==> src/rtl/sm_minmax_tracker_pkg.sv <==
// Shared definitions for the sign-magnitude min/max tracker: defaults,
// controller state encoding, and notable sign-magnitude sample values.
package sm_pkg;

  localparam int SM_DATA_W = 7;

  typedef enum logic [1:0] {
    EMPTY = 2'd0,
    ACC   = 2'd1,
    DONE  = 2'd2
  } sm_state_e;

  localparam logic [SM_DATA_W-1:0] SM_NEG_ZERO = 7'b1000000;
  localparam logic [SM_DATA_W-1:0] SM_POS_MAX  = 7'b0111111;
  localparam logic [SM_DATA_W-1:0] SM_NEG_MAX  = 7'b1111111;

endpackage

==> src/rtl/signed_mag_compare.sv <==
// Orders two sign-magnitude values; +0 and -0 compare equal.
module signed_mag_compare #(
  parameter int DATA_W = 7
) (
  input  logic [DATA_W-1:0] a,
  input  logic [DATA_W-1:0] b,
  output logic              aLTb,
  output logic              aGTb
);

  logic              neg_a, neg_b;
  logic [DATA_W-2:0] mag_a, mag_b;

  assign mag_a = a[DATA_W-2:0];
  assign mag_b = b[DATA_W-2:0];
  // A zero magnitude is never negative, which folds -0 onto +0.
  assign neg_a = a[DATA_W-1] & (|mag_a);
  assign neg_b = b[DATA_W-1] & (|mag_b);

  always_comb begin
    aLTb = 1'b0;
    aGTb = 1'b0;
    if (neg_a != neg_b) begin
      aLTb = neg_a;
      aGTb = neg_b;
    end else if (neg_a) begin
      aLTb = (mag_a > mag_b);
      aGTb = (mag_a < mag_b);
    end else begin
      aLTb = (mag_a < mag_b);
      aGTb = (mag_a > mag_b);
    end
  end

endmodule

==> src/rtl/sm_minmax_tracker.sv <==
// Tracks running min/max and sample count over a frame of sign-magnitude
// samples; presents them on a valid/ready output at frame end.
module sm_minmax_tracker
  import sm_pkg::*;
#(
  parameter int DATA_W = SM_DATA_W,
  parameter int CNT_W  = 8
) (
  input  logic              clk,
  input  logic              rst_n,
  input  logic              in_valid,
  output logic              in_ready,
  input  logic [DATA_W-1:0] in_data,
  input  logic              in_last,
  output logic              out_valid,
  input  logic              out_ready,
  output logic [DATA_W-1:0] out_min,
  output logic [DATA_W-1:0] out_max,
  output logic [CNT_W-1:0]  out_count
);

  localparam logic [CNT_W-1:0] CNT_ONE = CNT_W'(1);

  sm_state_e         state_q, state_d;
  logic [DATA_W-1:0] min_q, min_d, max_q, max_d;
  logic [CNT_W-1:0]  cnt_q, cnt_d;
  logic              accept;
  logic              min_lt, max_gt;
  logic              min_gt_unused, max_lt_unused;

  signed_mag_compare #(.DATA_W(DATA_W)) cmp_min (
    .a    (in_data),
    .b    (min_q),
    .aLTb (min_lt),
    .aGTb (min_gt_unused)
  );

  signed_mag_compare #(.DATA_W(DATA_W)) cmp_max (
    .a    (in_data),
    .b    (max_q),
    .aLTb (max_lt_unused),
    .aGTb (max_gt)
  );

  assign in_ready  = (state_q == EMPTY) || (state_q == ACC);
  assign out_valid = (state_q == DONE);
  assign accept    = in_valid && in_ready;
  assign out_min   = min_q;
  assign out_max   = max_q;
  assign out_count = cnt_q;

  always_comb begin
    state_d = state_q;
    min_d   = min_q;
    max_d   = max_q;
    cnt_d   = cnt_q;
    case (state_q)
      EMPTY: begin
        if (accept) begin
          min_d   = in_data;
          max_d   = in_data;
          cnt_d   = CNT_ONE;
          state_d = in_last ? DONE : ACC;
        end
      end
      ACC: begin
        if (accept) begin
          // Strict compares keep the stored encoding on ties.
          if (min_lt) min_d = in_data;
          if (max_gt) max_d = in_data;
          if (cnt_q != '1) cnt_d = cnt_q + CNT_ONE;
          if (in_last) state_d = DONE;
        end
      end
      DONE: begin
        if (out_ready) state_d = EMPTY;
      end
      default: state_d = EMPTY;
    endcase
  end

  always_ff @(posedge clk or negedge rst_n) begin
    if (!rst_n) begin
      state_q <= EMPTY;
      min_q   <= '0;
      max_q   <= '0;
      cnt_q   <= '0;
    end else begin
      state_q <= state_d;
      min_q   <= min_d;
      max_q   <= max_d;
      cnt_q   <= cnt_d;
    end
  end

endmodule

==> config.mk <==
export PLATFORM = asap7
export DESIGN_NAME = sm_minmax_tracker
export DESIGN_NICKNAME = d
export VERILOG_FILES = /design/src/rtl/sm_minmax_tracker_pkg.sv /design/src/rtl/signed_mag_compare.sv /design/src/rtl/sm_minmax_tracker.sv
export SDC_FILE = /design/constraint.sdc
export NUM_CORES = 1
export LEC_CHECK = 0
export ABC_AREA = 1
export BUFFER_PORTS_ARGS = -buffer_cell BUFx2_ASAP7_75t_R
export CORE_UTILIZATION = 30
export CORNER = TC
export CTS_BUF_LIST = BUFx4_ASAP7_75t_R
export DETAILED_ROUTE_END_ITERATION = 8
export GPL_TIMING_DRIVEN = 0
export SLEW_MARGIN = 20
export SYNTH_ARGS = -nofsm -noshare
export SYNTH_HDL_FRONTEND = slang
export SYNTH_SLANG_ARGS = --single-unit
==> constraint.sdc <==
# times in ps, capacitances in fF
create_clock -name clk -period 350 [get_ports clk]
set_input_delay 17.5 -clock clk [delete_from_list [all_inputs] [get_ports clk]]
set_output_delay 17.5 -clock clk [all_outputs]
set_load 0.5 [all_outputs]
==> asap7_excerpts/config.mk <==
# Some lines of asap7/config.mk
# A value set with ?= is a default, which the design's own settings replace.
export DONT_USE_CELLS          = *x1p*_ASAP7* *xp*_ASAP7*
export DONT_USE_CELLS          += SDF* ICG*
export PLACE_DENSITY ?= 0.60
export MIN_ROUTING_LAYER       ?= M2
export MIN_CLK_ROUTING_LAYER   ?= M4
export MAX_ROUTING_LAYER       ?= M7
==> asap7_excerpts/tech.lef <==
# Some lines of asap7/lef/asap7_tech_1x_201209.lef
LAYER M2
  TYPE ROUTING ;
  DIRECTION HORIZONTAL ;
  WIDTH 0.018 ;
  PITCH 0.045 0.036 ;
END M2
LAYER M3
  TYPE ROUTING ;
  DIRECTION VERTICAL ;
  PITCH 0.036 ;
  WIDTH 0.018 ;
END M3
LAYER M4
  TYPE ROUTING ;
  DIRECTION HORIZONTAL ;
  PITCH 0.048 ;
  WIDTH 0.024 ;
END M4
LAYER M5
  TYPE ROUTING ;
  DIRECTION VERTICAL ;
  PITCH 0.048 ;
  WIDTH 0.024 ;
END M5
LAYER M6
  TYPE ROUTING ;
  DIRECTION HORIZONTAL ;
  PITCH 0.064 ;
  WIDTH 0.032 ;
END M6
LAYER M7
  TYPE ROUTING ;
  DIRECTION VERTICAL ;
  PITCH 0.064 ;
  WIDTH 0.032 ;
  TYPE ROUTING ;
  DIRECTION VERTICAL ;
END M7
# Some lines of asap7/lef/asap7sc7p5t_28_R_1x_220121a.lef
SITE asap7sc7p5t
  CLASS CORE ;
  SIZE 0.054 BY 0.270 ;
END asap7sc7p5t
==> asap7_excerpts/setRC.tcl <==
# Some lines of asap7/setRC.tcl
# Resistance in kohm and capacitance in fF, per um of wire. Final timing uses extracted values instead.
set_layer_rc -layer M2 -resistance 4.62311E-02 -capacitance 1.84542E-01
set_layer_rc -layer M3 -resistance 3.63251E-02 -capacitance 1.53955E-01
set_layer_rc -layer M4 -resistance 2.03083E-02 -capacitance 1.89434E-01
set_layer_rc -layer M5 -resistance 1.93005E-02 -capacitance 1.71593E-01
set_layer_rc -layer M6 -resistance 1.18619E-02 -capacitance 1.76146E-01
set_layer_rc -layer M7 -resistance 1.25311E-02 -capacitance 1.47030E-01
set_wire_rc -signal -resistance 3.23151E-02 -capacitance 1.73323E-01
set_wire_rc -clock -resistance 5.13971E-02 -capacitance 1.44549E-01
==> asap7_excerpts/cells.lib <==
/* An excerpt, not the whole library; the values are those that the flow read. Cells: for some kinds
   of gate, the type with the most total area after synthesis (run 1). It also covers part of the
   worst setup path after synthesis (run 1). Some of that path's arcs have their delay table, with
   only the index points near the path's slews and loads. Further tables are examples, with their
   first few index points only. All files have the units and conditions of the first. Everything
   else is left out. */
/* asap7/lib/NLDM/asap7sc7p5t_AO_RVT_TT_nldm_211120.lib.gz */
library (asap7sc7p5t_AO_RVT_TT_nldm_211120) {
  delay_model : table_lookup;
  capacitive_load_unit (1,ff);
  leakage_power_unit : "1pW";
  time_unit : "1ps";
  voltage_unit : "1V";
  nom_temperature : 25;
  nom_voltage : 0.7;
  operating_conditions (PVT_0P7V_25C) {
    process : 1;
    temperature : 25;
    voltage : 0.7;
  }
  lu_table_template (delay_template_7x7_x1) {
    variable_1 : input_net_transition;
    variable_2 : total_output_net_capacitance;
  }
  cell (AOI21x1_ASAP7_75t_R) {
    area : 0.11664;
    pin (Y) {
      direction : output;
      function : "(!A1 * !B) + (!A2 * !B)";
      timing () {
        related_pin : "A2";
        timing_sense : negative_unate;
        timing_type : combinational;
        cell_rise (delay_template_7x7_x1) {
          index_1 ("5, 10, 20");
          index_2 ("0.72, 1.44, 2.88");
          values ( \
            "10.2534, 13.0825, 18.6841", \
            "11.6247, 14.4887, 20.0967", \
            "14.1163, 17.1697, 22.8172" \
          );
        }
      }
    }
    pin (A1) {
      direction : input;
      capacitance : 1.11252;
      rise_capacitance : 1.09883;
      fall_capacitance : 1.11252;
    }
    pin (A2) {
      direction : input;
      capacitance : 0.963289;
      rise_capacitance : 0.963289;
      fall_capacitance : 0.962465;
    }
    pin (B) {
      direction : input;
      capacitance : 1.13437;
      rise_capacitance : 1.13437;
      fall_capacitance : 1.1324;
    }
  }
}
/* asap7/lib/NLDM/asap7sc7p5t_INVBUF_RVT_TT_nldm_220122.lib.gz */
library (asap7sc7p5t_INVBUF_RVT_TT_nldm_211120) {
  lu_table_template (delay_template_7x7_x1) {
    variable_1 : input_net_transition;
    variable_2 : total_output_net_capacitance;
  }
  cell (BUFx6f_ASAP7_75t_R) {
    area : 0.1458;
    pin (Y) {
      direction : output;
      function : "A";
      timing () {
        related_pin : "A";
        timing_sense : positive_unate;
        timing_type : combinational;
        cell_rise (delay_template_7x7_x1) {
          index_1 ("20, 40, 80");
          index_2 ("5.76, 11.52");
          values ( \
            "22.1322, 26.3731", \
            "27.1907, 31.4782", \
            "34.1041, 38.4662" \
          );
        }
      }
    }
    pin (A) {
      direction : input;
      capacitance : 1.20287;
      rise_capacitance : 1.20169;
      fall_capacitance : 1.20287;
    }
  }
}
/* asap7/lib/NLDM/asap7sc7p5t_SEQ_RVT_TT_nldm_220123.lib */
library (asap7sc7p5t_SEQ_RVT_TT_nldm_220123) {
  power_lut_template (passive_power_template_7x1) {
    variable_1 : input_transition_time;
  }
  cell (DFFASRHQNx1_ASAP7_75t_R) {
    area : 0.37908;
    leakage_power () {
      value : 288.555;
    }
    pin (QN) {
      direction : output;
      function : "IQN";
    }
    pin (CLK) {
      direction : input;
      capacitance : 0.462899;
      rise_capacitance : 0.462899;
      fall_capacitance : 0.461096;
      internal_power () {
        when : "(!D * !RESETN * !SETN * !QN)";
        rise_power (passive_power_template_7x1) {
          index_1 ("5, 10, 20");
          values ( \
            "0.267014, 0.264108, 0.259228" \
          );
        }
      }
    }
    pin (D) {
      direction : input;
      capacitance : 0.561679;
      rise_capacitance : 0.561679;
      fall_capacitance : 0.558755;
    }
    pin (RESETN) {
      direction : input;
      capacitance : 0.73979;
      rise_capacitance : 0.73979;
      fall_capacitance : 0.737324;
    }
    pin (SETN) {
      direction : input;
      capacitance : 1.07945;
      rise_capacitance : 1.07724;
      fall_capacitance : 1.07945;
    }
    ff (IQN,IQNN) {
      clear : "!SETN";
      clocked_on : "CLK";
      next_state : "!D";
      preset : "!RESETN";
    }
  }
}
/* asap7/lib/NLDM/asap7sc7p5t_SIMPLE_RVT_TT_nldm_211120.lib.gz */
library (asap7sc7p5t_SIMPLE_RVT_TT_nldm_211120) {
  lu_table_template (delay_template_7x7_x1) {
    variable_1 : input_net_transition;
    variable_2 : total_output_net_capacitance;
  }
  power_lut_template (power_template_7x7_x1) {
    variable_1 : input_transition_time;
    variable_2 : total_output_net_capacitance;
  }
  cell (NAND2x1_ASAP7_75t_R) {
    area : 0.08748;
    leakage_power () {
      value : 91.2355;
    }
    pin (Y) {
      direction : output;
      function : "(!A) + (!B)";
      internal_power () {
        related_pin : "B";
        rise_power (power_template_7x7_x1) {
          index_1 ("5, 10");
          index_2 ("0.72, 1.44, 2.88");
          values ( \
            "0.193895, 0.201608, 0.207855", \
            "0.186267, 0.19231, 0.1993" \
          );
        }
      }
    }
    pin (A) {
      direction : input;
      capacitance : 0.990183;
      rise_capacitance : 0.990183;
      fall_capacitance : 0.953971;
    }
    pin (B) {
      direction : input;
      capacitance : 0.990331;
      rise_capacitance : 0.988843;
      fall_capacitance : 0.990331;
    }
  }
  cell (NAND2x2_ASAP7_75t_R) {
    area : 0.1458;
    pin (Y) {
      direction : output;
      function : "(!A) + (!B)";
      timing () {
        related_pin : "B";
        timing_sense : negative_unate;
        timing_type : combinational;
        cell_rise (delay_template_7x7_x1) {
          index_1 ("20, 40, 80");
          index_2 ("1.44, 2.88, 5.76");
          values ( \
            "13.4508, 16.9193, 22.8014", \
            "17.9853, 22.6464, 30.0821", \
            "24.4276, 30.8978, 40.9095" \
          );
        }
      }
    }
    pin (A) {
      direction : input;
      capacitance : 1.92205;
      rise_capacitance : 1.92205;
      fall_capacitance : 1.84754;
    }
    pin (B) {
      direction : input;
      capacitance : 2.03952;
      rise_capacitance : 2.03814;
      fall_capacitance : 2.03952;
    }
  }
  cell (NOR2x1_ASAP7_75t_R) {
    area : 0.08748;
    leakage_power () {
      value : 82.0628;
    }
    pin (Y) {
      direction : output;
      function : "(!A * !B)";
      timing () {
        related_pin : "B";
        timing_sense : negative_unate;
        timing_type : combinational;
        cell_fall (delay_template_7x7_x1) {
          index_1 ("5, 10, 20");
          index_2 ("0.72, 1.44");
          values ( \
            "7.43746, 9.9339", \
            "9.06089, 11.5417", \
            "11.6821, 14.8341" \
          );
        }
      }
    }
    pin (A) {
      direction : input;
      capacitance : 1.00136;
      rise_capacitance : 0.963743;
      fall_capacitance : 1.00136;
    }
    pin (B) {
      direction : input;
      capacitance : 1.01718;
      rise_capacitance : 1.01718;
      fall_capacitance : 1.01471;
    }
  }
}
# Yosys cells after proc, flatten, opt, wreduce, memory -nomap -nowiden

Cells that the tools add are included.

Add/sub/neg operators: 1
Multiply operators: 0
Divide/modulo/power cells: 0
$lt $le $gt $ge: 4
Equal/unequal tests: 12
Shift-type cells: 0
Muxes and demuxes: 21
Bitwise logic cells: 3
Reductions and logical operators: 11

Operator list:

| cell                  | number |
|---|---|
| $mux W7               | 5 |
| $pmux W7 S2           | 2 |
| $mux W8               | 3 |
| $reduce_or A6 Y1      | 3 |
| $pmux W8 S2           | 1 |
| $reduce_and A4 Y1     | 4 |
| $gt A6 B6 Y1          | 2 |
| $lt A6 B6 Y1          | 2 |
| $mux W2               | 5 |
| $add A8 B1 Y8 const B | 1 |
| $ne A2 B1 Y1 const B  | 4 |
| $ne A8 B8 Y1 const B  | 1 |
| $ne A2 B2 Y1 const B  | 3 |
| $pmux W2 S3           | 1 |
| $mux W1               | 4 |
| $and A1 B1 Y1         | 3 |
| $eq A2 B1 Y1 const B  | 1 |
| $eq A2 B2 Y1 const B  | 1 |
| $logic_not A2 Y1      | 1 |
| $ne A1 B1 Y1          | 2 |
| $reduce_bool A2 Y1    | 1 |
| $logic_and A1 B1 Y1   | 1 |
| $logic_or A1 B1 Y1    | 1 |

Flip-flop bits (word level): 24
Bits in latches: 0
Memory bits (writable): 0
Memory bits (read-only): 0
Logic and storage cells: 56
Memories: 0

# Logic depth before layout (Yosys ltp)

Gate-level depths: netlist (run 1).

Depth in word-level cells: 7
Depth in mapped cells: 11

# Hierarchy

From an unflattened synthesis (run 1), not the netlist that was laid out.

Cell total of the unflattened synthesis: 282
Area, all modules: 33.636 um^2

Modules (own cells, without submodules):

| module             | instances | cells an instance | area an instance (um^2) |
|---|---|---|---|
| sm_minmax_tracker  | 1         | 150               | 20.048 |
| signed_mag_compare | 2         | 66                | 6.794 |

# Worst setup path before layout (run 1)

OpenSTA, ideal clock, no wires.

Path type: reg2reg
Start: register cnt_q[0] (netlist: out_count[0])
End: register cnt_q[2] (netlist: out_count[2])
Arrival time: 274.4 ps
Data required time: 341.6 ps
Setup slack: 67.2 ps
Cell stages (with the launch flop): 12
Buffers on the path: 1
Period minus slack after synthesis: 282.8 ps
Cell sequence: DFFASRHQNx1 > INVx5 > NAND2x2 > NOR2x2 > NAND2x2 > NOR2x2 > NAND2x2 > NOR2x2 > AOI21x1 > BUFx6f > NOR2x1 > AO21x2

Longest elaborated chain between the ends: 4
Elaborated cells on any way between the ends: 7
Classes of those cells: add/sub: 1; eq/ne: 2; mux: 3; reduce/logical: 1

RTL lines:

| item                   | RTL line                | RTL |
|---|---|---|
| start, declared        | sm_minmax_tracker.sv:26 | `logic [CNT_W-1:0] cnt_q, cnt_d;` |
| start signal, assigned | sm_minmax_tracker.sv:92 | `cnt_q <= cnt_d;` |
| $add A8 B1 Y8          | sm_minmax_tracker.sv:71 | `if (cnt_q != '1) cnt_d = cnt_q + CNT_ONE;` |
| $mux W8                | sm_minmax_tracker.sv:71 |  |
| $mux W8                | sm_minmax_tracker.sv:67 | `if (accept) begin` |
| $pmux W8 S2            | sm_minmax_tracker.sv:57 | `case (state_q)` |

Several ways; a longest one is shown, not always the timed one. The select of a mux whose other input is x is not followed.
A chain may end at the register's enable or synchronous reset.

# Worst setup path after layout (run 1)

Start: register max_q[4] (netlist: out_max[4])
End: register max_q[0] (netlist: out_max[0])

Longest elaborated chain between the ends: 6
Elaborated cells on any way between the ends: 9
Classes of those cells: order compare: 2; eq/ne: 2; mux: 2; bitwise: 1; reduce/logical: 2

RTL lines:

| item                                                                 | RTL line                 | RTL |
|---|---|---|
| start, declared                                                      | sm_minmax_tracker.sv:25  | `logic [DATA_W-1:0] min_q, min_d, max_q, max_d;` |
| start signal, assigned                                               | sm_minmax_tracker.sv:91  | `max_q <= max_d;` |
| parallel branches: the longest is 3 deep, another holds $gt A6 B6 Y1 | n/a                      |  |
| $mux W1 *                                                            | signed_mag_compare.sv:23 | `if (neg_a != neg_b) begin` |
| $ne A2 B1 Y1 (no line) *                                             | n/a                      |  |
| $reduce_and A4 Y1 (no line) *                                        | n/a                      |  |

Every way passes the cells marked *.

# The excerpt's cells in the synthesized netlist (run 1)

Cells by type:

| library cell                  | number | area (um^2) |
|---|---|---|
| DFFASRHQNx1                   | 24     | 9.098 |
| NAND2x1                       | 67     | 5.861 |
| NOR2x1                        | 24     | 2.100 |
| AOI21x1                       | 14     | 1.633 |
| NAND2x2                       | 3      | 0.437 |
| BUFx6f                        | 2      | 0.292 |
| types not in the excerpt (21) | 126    | 11.460 |
| total                         | 260    | 30.880 |

# Slew, load and delay along the worst setup path after synthesis (run 1)

OpenSTA, ideal clock, no wires.

Path type: reg2reg
Launch clock arrival: 0.0 ps

Arcs:

| library cell | pins      | transitions  | slew at the input (ps) | load capacitance (fF) | cell delay (ps) | output arrival (ps) |
|---|---|---|---|---|---|---|
| DFFASRHQNx1  | CLK -> QN | rise -> rise | 0.0                    | 4.35                  | 70.5            | 70.5 |
| INVx5        | A -> Y    | rise -> fall | 51.6                   | 3.30                  | 13.4            | 83.9 |
| NAND2x2      | A -> Y    | fall -> rise | 15.1                   | 4.21                  | 19.6            | 103.5 |
| NOR2x2       | B -> Y    | rise -> fall | 26.1                   | 3.58                  | 17.8            | 121.2 |
| NAND2x2      | B -> Y    | fall -> rise | 25.2                   | 2.89                  | 18.4            | 139.6 |
| NOR2x2       | B -> Y    | rise -> fall | 22.6                   | 3.58                  | 16.8            | 156.5 |
| NAND2x2      | B -> Y    | fall -> rise | 25.2                   | 2.60                  | 17.7            | 174.1 |
| NOR2x2       | B -> Y    | rise -> fall | 21.5                   | 2.10                  | 13.5            | 187.7 |
| AOI21x1      | A2 -> Y   | fall -> rise | 19.8                   | 2.84                  | 22.6            | 210.3 |
| BUFx6f       | A -> Y    | rise -> rise | 34.9                   | 7.95                  | 27.5            | 237.8 |
| NOR2x1       | B -> Y    | rise -> fall | 16.6                   | 0.57                  | 10.2            | 248.0 |
| AO21x2       | B -> Y    | fall -> fall | 17.4                   | 0.56                  | 26.4            | 274.4 |

Arrival time: 274.4 ps
Data required time: 341.6 ps
Setup slack: 67.2 ps

==> results of run 1 <==
-- where the power goes --
group / total (mW) / internal (mW) / switching, mW
combinational: 0.264 / 0.116 / 0.147
sequential: 0.122 / 0.0964 / 0.0253
clock: 0.0429 / 0.0164 / 0.0265
-- sequential cells by signal (all words and copies together) (netlist names) --
signal,count
state_q,2
out_max,7
out_min,7
out_count,8
-- worst min-delay path, stage by stage --
cell,delay [ps]
BUFx2,16
BUFx6f,20
NAND2x1,13
NAND2x1,8
-- logic make-up after synthesis --
logic type	Yosys count	share of synthesized area
AO/OA/AOI/OAI	44	0.161
XOR/XNOR	15	0.0779
AND/OR/NAND/NOR	122	0.368
other	1	0.00142
flip-flops	24	0.295
buffers and inverters	54	0.0968
-- routing by layer --
layer	vias to the layer above	share of wire	global-route usage	wire length, um
M1	899	-	-	-
M2	1192	0.41	0.106	231
M3	66	0.49	0.102	274
M4	29	0.041	0.00914	23
M5	0	0.048	0.0167	27
M6	0	0	0	0
M7	-	0	0	0
-- area by class of cell --
class,count,area [um^2],area share
Buffer,9,0.948,0.0253
Clock buffer,3,0.306,0.00817
Clock inverter,1,0.0583,0.00156
Inverter,45,2.04,0.0545
Multi-Input combinational cell,181,18.7,0.500
Sequential cell,24,9.10,0.243
Tap cell,74,2.16,0.0576
Tie cell,24,1.05,0.0280
Timing Repair Buffer,42,3.06,0.0817
-- through the flow --
stage	area, um^2	setup slack (ps)	power, mW	hold slack, ps
floorplan	31.9	67.2	0.339	-3.66
global route	37.5	33.2	0.451	4.27
detailed placement	36.2	47.9	0.387	39.4
global placement	36.2	50.8	0.386	40.4
CTS	37.5	47.5	0.434	2.11
finish	37.5	48.4	0.428	3.67
-- cell usage in the layout, fill, tap and decap left out, types with 4 or more instances in the layout --
cell type     n
XNOR2x2       6
OAI21x1      17
NAND2x1      67
BUFx3         4
OA21x2        5
INVx1        43
AND2x2       14
AO21x2        4
TIEHIx1      24
DFFASRHQNx1  24
AOI21x1      14
NOR2x1       24
NOR3x1        4
XOR2x2        9
BUFx2        43
-- path summary, 6_finish.rpt --
| path | slack, ps | start | depth (start not counted) | endpoint |
|---|---|---|---|---|
| min reg2reg | 77 | out_min[6] | 3 | out_min[6] |
| min in group asynchronous | 7 | rst_n | 3 | out_count[5] |
| min | 4 | in_data[4] | 4 | out_max[4] |
| max reg2reg | 48 | out_max[4] | 8 | out_max[0] |
| max in group asynchronous | 318 | rst_n | 3 | out_min[3] |
| max | 48 | out_max[4] | 8 | out_max[0] |
==> results.sh, run 1 <==
export IMPL_synth_area_leaders="DFFASRHQNx1 29%, NAND2x1 19%, NOR2x1 6.8%, OAI21x1 6.4%, INVx1 6.1%"
export IMPL_status="completed"
export IMPL_synth_largest_area_cell="DFFASRHQNx1"
export IMPL_finClkSkew_ps=3.21
export IMPL_netlist_cell_type_count=27
export IMPL_dpl_cell_count=387
export IMPL_routed_wl_um=557
export IMPL_ys_flop_type="DFFASRHQNx1"
export IMPL_hold_buffers=12
export IMPL_fin_nets=342
export IMPL_rows=37
export IMPL_hp_class="input pin to register"
export IMPL_via_per_inst=5.42
export IMPL_tritoncts="built"
export IMPL_irDropWorstVdd_uv=2730
export IMPL_fp_dieW_um=12.1
export IMPL_finalCritPeriodShare=0.862
export IMPL_synth_top_area_frac=0.295
export IMPL_grt_max_degree=25
export IMPL_ant_nets=0
export IMPL_critPathBufInv=0
export IMPL_root_buffer="BUFx4"
export IMPL_synth_most_common_cell="NAND2x1"
export IMPL_ys_async_sr_fraction=1.00
export IMPL_min_period_ps=302
export IMPL_clockBufferDepth=2
export IMPL_remaining_drc_errors=0
export IMPL_finalMaxSlewViolations=0
export IMPL_fp_dieArea_um2=148
export IMPL_path_max_fanout=7
export IMPL_rsz0062_at_grt="no"
export IMPL_syn_inst=260
export IMPL_route_vias_total=2186
export IMPL_area_growth_pct=21.3
export IMPL_grt_util_all_layers=0.0482
export IMPL_ys_seq_area_frac=0.295
export IMPL_finalHoldViolCount=0
export IMPL_timing_fmax_ghz=3.32
export IMPL_p_leak_nw=24.6
export IMPL_coreArea_um2=101
export IMPL_slew_headroom=0.657
export IMPL_cp_common_cell="NAND2x1"
export IMPL_critPathTopFamily="simple AND/OR/NAND/NOR gates"
export IMPL_cts_resized=0
export IMPL_yosys_warnings=1
export IMPL_drive_above_1_share=0.307
export IMPL_ys_ff_latch=24
export IMPL_cts_setup_buffers=0
export IMPL_gp_congestion=0.527
export IMPL_grt_pass1_wl_um=945
export IMPL_grt_overflow_total=0
export IMPL_ios=36
export IMPL_arrival_ps=339
export IMPL_drt_initial_drc_count=27
export IMPL_layout_cells_non_filler=403
export IMPL_cp_cell_sequence="XOR2x2, NAND2x1, NOR2x1, NAND2x1, AOI21x1, OAI21x1, NAND2x1, NAND2x1"
export IMPL_clock_sinks=24
export IMPL_final_util=0.371
export IMPL_cp_start_kind="register"
export IMPL_h_tree_depth=1
export IMPL_setup_viol=0
export IMPL_clkTransAtPathRegs_ps=28
export IMPL_firstDrtPassIters=3
export IMPL_initial_core_util=0.306
export IMPL_die_h_um=12.1
export IMPL_power_density_mw_per_mm2=11400
export IMPL_cts_buffers=3
export IMPL_syn_area_um2=30.9
export IMPL_cpPeakStageDelay_ps=85
export IMPL_critPathSlowestCell="DFFASRHQNx1"
export IMPL_cp_required_ps=387
export IMPL_ys_top_cells_by_count="67 x NAND2x1, 43 x INVx1, 24 x DFFASRHQNx1, 24 x NOR2x1, 17 x OAI21x1"
export IMPL_grt_pass1_vias=2157
export IMPL_clk_latency_ps=55
export IMPL_dp_hpwl_um=446
export IMPL_maxCapViolCount=0
export IMPL_worst_pin_slew_ps=110
export IMPL_crit_type="register to register"
export IMPL_endpoint_kind="register"
export IMPL_fillers=552
export IMPL_synth_avg_cell_area_um2=0.119
export IMPL_setup_tns_ps=0
export IMPL_wire_per_inst_um=1.38
export IMPL_diodes=0
export IMPL_io_buffers=30
(Power assumes the default switching activity.)
==> inputs of run 2 (changes only) <==
GPL_TIMING_DRIVEN = default   (was 0)
RECOVER_POWER = 50   (was default)
TNS_END_PERCENT = 10   (was default)
==> run 2 against run 1 <==
Register-to-register slack worse by 19 ps; combinational power down 4%; sequential cell count unchanged; wire length up 2.0%; total power down 0.68%; count of clock-buffer cells in the layout unchanged; clock skew up 0.38 ps.
==> results.sh, run 2 (synthesized netlist as in run 1, its figures left out) <==
export IMPL_fp_dieW_um=12.1
export IMPL_setup_viol=0
export IMPL_largest_reg_flops=8
export IMPL_clk_latency_ps=56
export IMPL_worstRegToRegCells=11
export IMPL_finalMaxSlewViolations=0
export IMPL_grt_util_all_layers=0.0492
export IMPL_cp_start_kind="register"
export IMPL_timing_fmax_ghz=3.12
export IMPL_finClkSkew_ps=3.59
export IMPL_worst_hold_slack_ps=0.816
export IMPL_clkTransAtPathRegs_ps=29
export IMPL_irDropWorstVdd_uv=2550
export IMPL_reg2reg_from="out_count[0]"
export IMPL_wire_per_inst_um=1.42
export IMPL_rsz0062_at_grt="no"
export IMPL_coreArea_um2=101
export IMPL_fin_nets=339
export IMPL_clockBufferDepth=2
export IMPL_root_buffer="BUFx4"
export IMPL_h_tree_depth=1
export IMPL_min_period_ps=320
export IMPL_hp_class="input pin to register"
export IMPL_r2r_slack_ps=30
export IMPL_rows=37
export IMPL_worst_pin_slew_ps=111
export IMPL_clock_sinks=24
export IMPL_drive_above_1_share=0.298
export IMPL_min_from="in_data[4]"
export IMPL_via_per_inst=5.44
export IMPL_final_util=0.367
export IMPL_grt_overflow_total=0
export IMPL_diodes=0
export IMPL_routed_wl_um=568
export IMPL_ant_nets=0
export IMPL_cts_buffers=3
export IMPL_setup_tns_ps=0
export IMPL_area_growth_pct=19.7
export IMPL_die_h_um=12.1
export IMPL_postLayoutCellArea_um2=37.0
export IMPL_finalHoldViolCount=0
export IMPL_hold_depth=3
export IMPL_hold_end="out_max[4]"
export IMPL_remaining_drc_errors=0
export IMPL_layout_commonest_cell="NAND2x1"
export IMPL_dpl_cell_area_um2=35.7
export IMPL_drt_initial_drc_count=31
export IMPL_route_vias_total=2174
export IMPL_slew_headroom=0.655
export IMPL_maxCapViolCount=0
export IMPL_finalCritPeriodShare=0.915
export IMPL_crit_type="register to register"
export IMPL_grt_pass1_vias=2206
export IMPL_layout_common_cells="67 x NAND2x1, 47 x BUFx2, 44 x INVx1"
export IMPL_p_leak_nw=23.8
export IMPL_dp_hpwl_um=457
export IMPL_gp_congestion=0.523
export IMPL_ios=36
export IMPL_grt_pass1_wl_um=959
export IMPL_power_density_mw_per_mm2=11500
export IMPL_io_buffers=35
export IMPL_path_max_fanout=10
export IMPL_cts_setup_buffers=0
export IMPL_initial_core_util=0.306
export IMPL_firstDrtPassIters=3
export IMPL_fillers=552
export IMPL_arrival_ps=376
export IMPL_endpoint_kind="register"
export IMPL_status="completed"
export IMPL_fp_dieArea_um2=148
export IMPL_grt_max_degree=25
export IMPL_cp_required_ps=405
export IMPL_tritoncts="built"
export IMPL_rr_endpoint="out_count[5]"
==> run 2: power by group <==
part           switching [mW]  internal [mW]  total, mW
combinational           0.142          0.112      0.253
sequential             0.0309         0.0964      0.127
clock                  0.0279         0.0169     0.0448
total                   0.200          0.225      0.425
==> run 2: worst max path at each step <==
stage                  from      endpoint  slack [ps]  cells past startpoint
5_1_grt        out_count[0]  out_count[5]          13                     11
3_5_place_dp   out_count[0]  out_count[5]          30                     11
2_1_floorplan  out_count[0]  out_count[2]          67                     11
3_3_place_gp   out_count[0]  out_count[5]          34                     11
4_1_cts        out_count[0]  out_count[5]          29                     11
6_report       out_count[0]  out_count[5]          30                     11
==> run 2: worst max-delay path, stage by stage (launching register included) <==
cell and delay (ps):
DFFASRHQNx1 81, INVx5 14, NAND2x2 20, NOR2x2 19
NAND2x2 19, NOR2x2 17, NAND2x2 18, NOR2x2 14
AOI21x1 43, BUFx3 35, NOR2x1 10, AO21x2 27
==> run 2: area by class of cell <==
| cell class | count | area [um^2] | share of cell area |
|---|---|---|---|
| tie | 24 | 1.05 | 0.0284 |
| timing repair buffer | 48 | 3.51 | 0.0950 |
| tap | 74 | 2.16 | 0.0584 |
| clock inverter | 1 | 0.0729 | 0.00197 |
| clock buffer | 3 | 0.306 | 0.00828 |
| sequential | 24 | 9.10 | 0.246 |
| multi-input combinational | 181 | 18.7 | 0.507 |
| inverter | 45 | 2.03 | 0.0548 |
==> run 2: metal layers <==
metal	part of all wire	track usage	wire, um
M5	0.048	0.0214	27
M6	0	0	0
M4	0.042	0.00833	24
M3	0.52	0.109	297
M2	0.38	0.0993	218
M7	0	0	0
==> run 2: per-stage QoR <==
stage	std cells	total power, mW	setup slack (ps)
2_1_floorplan	283	0.339	67.2
3_3_place_gp	384	0.380	34.4
3_5_place_dp	384	0.382	29.8
4_1_cts	400	0.430	29.2
5_1_grt	400	0.447	13.2
6_report	400	0.425	29.8
==> run 2: what timing repair did <==
action,4_1_cts,5_1_grt
hold buffers,12,0
hold endpoints to repair,36,0
resized for setup,0,0
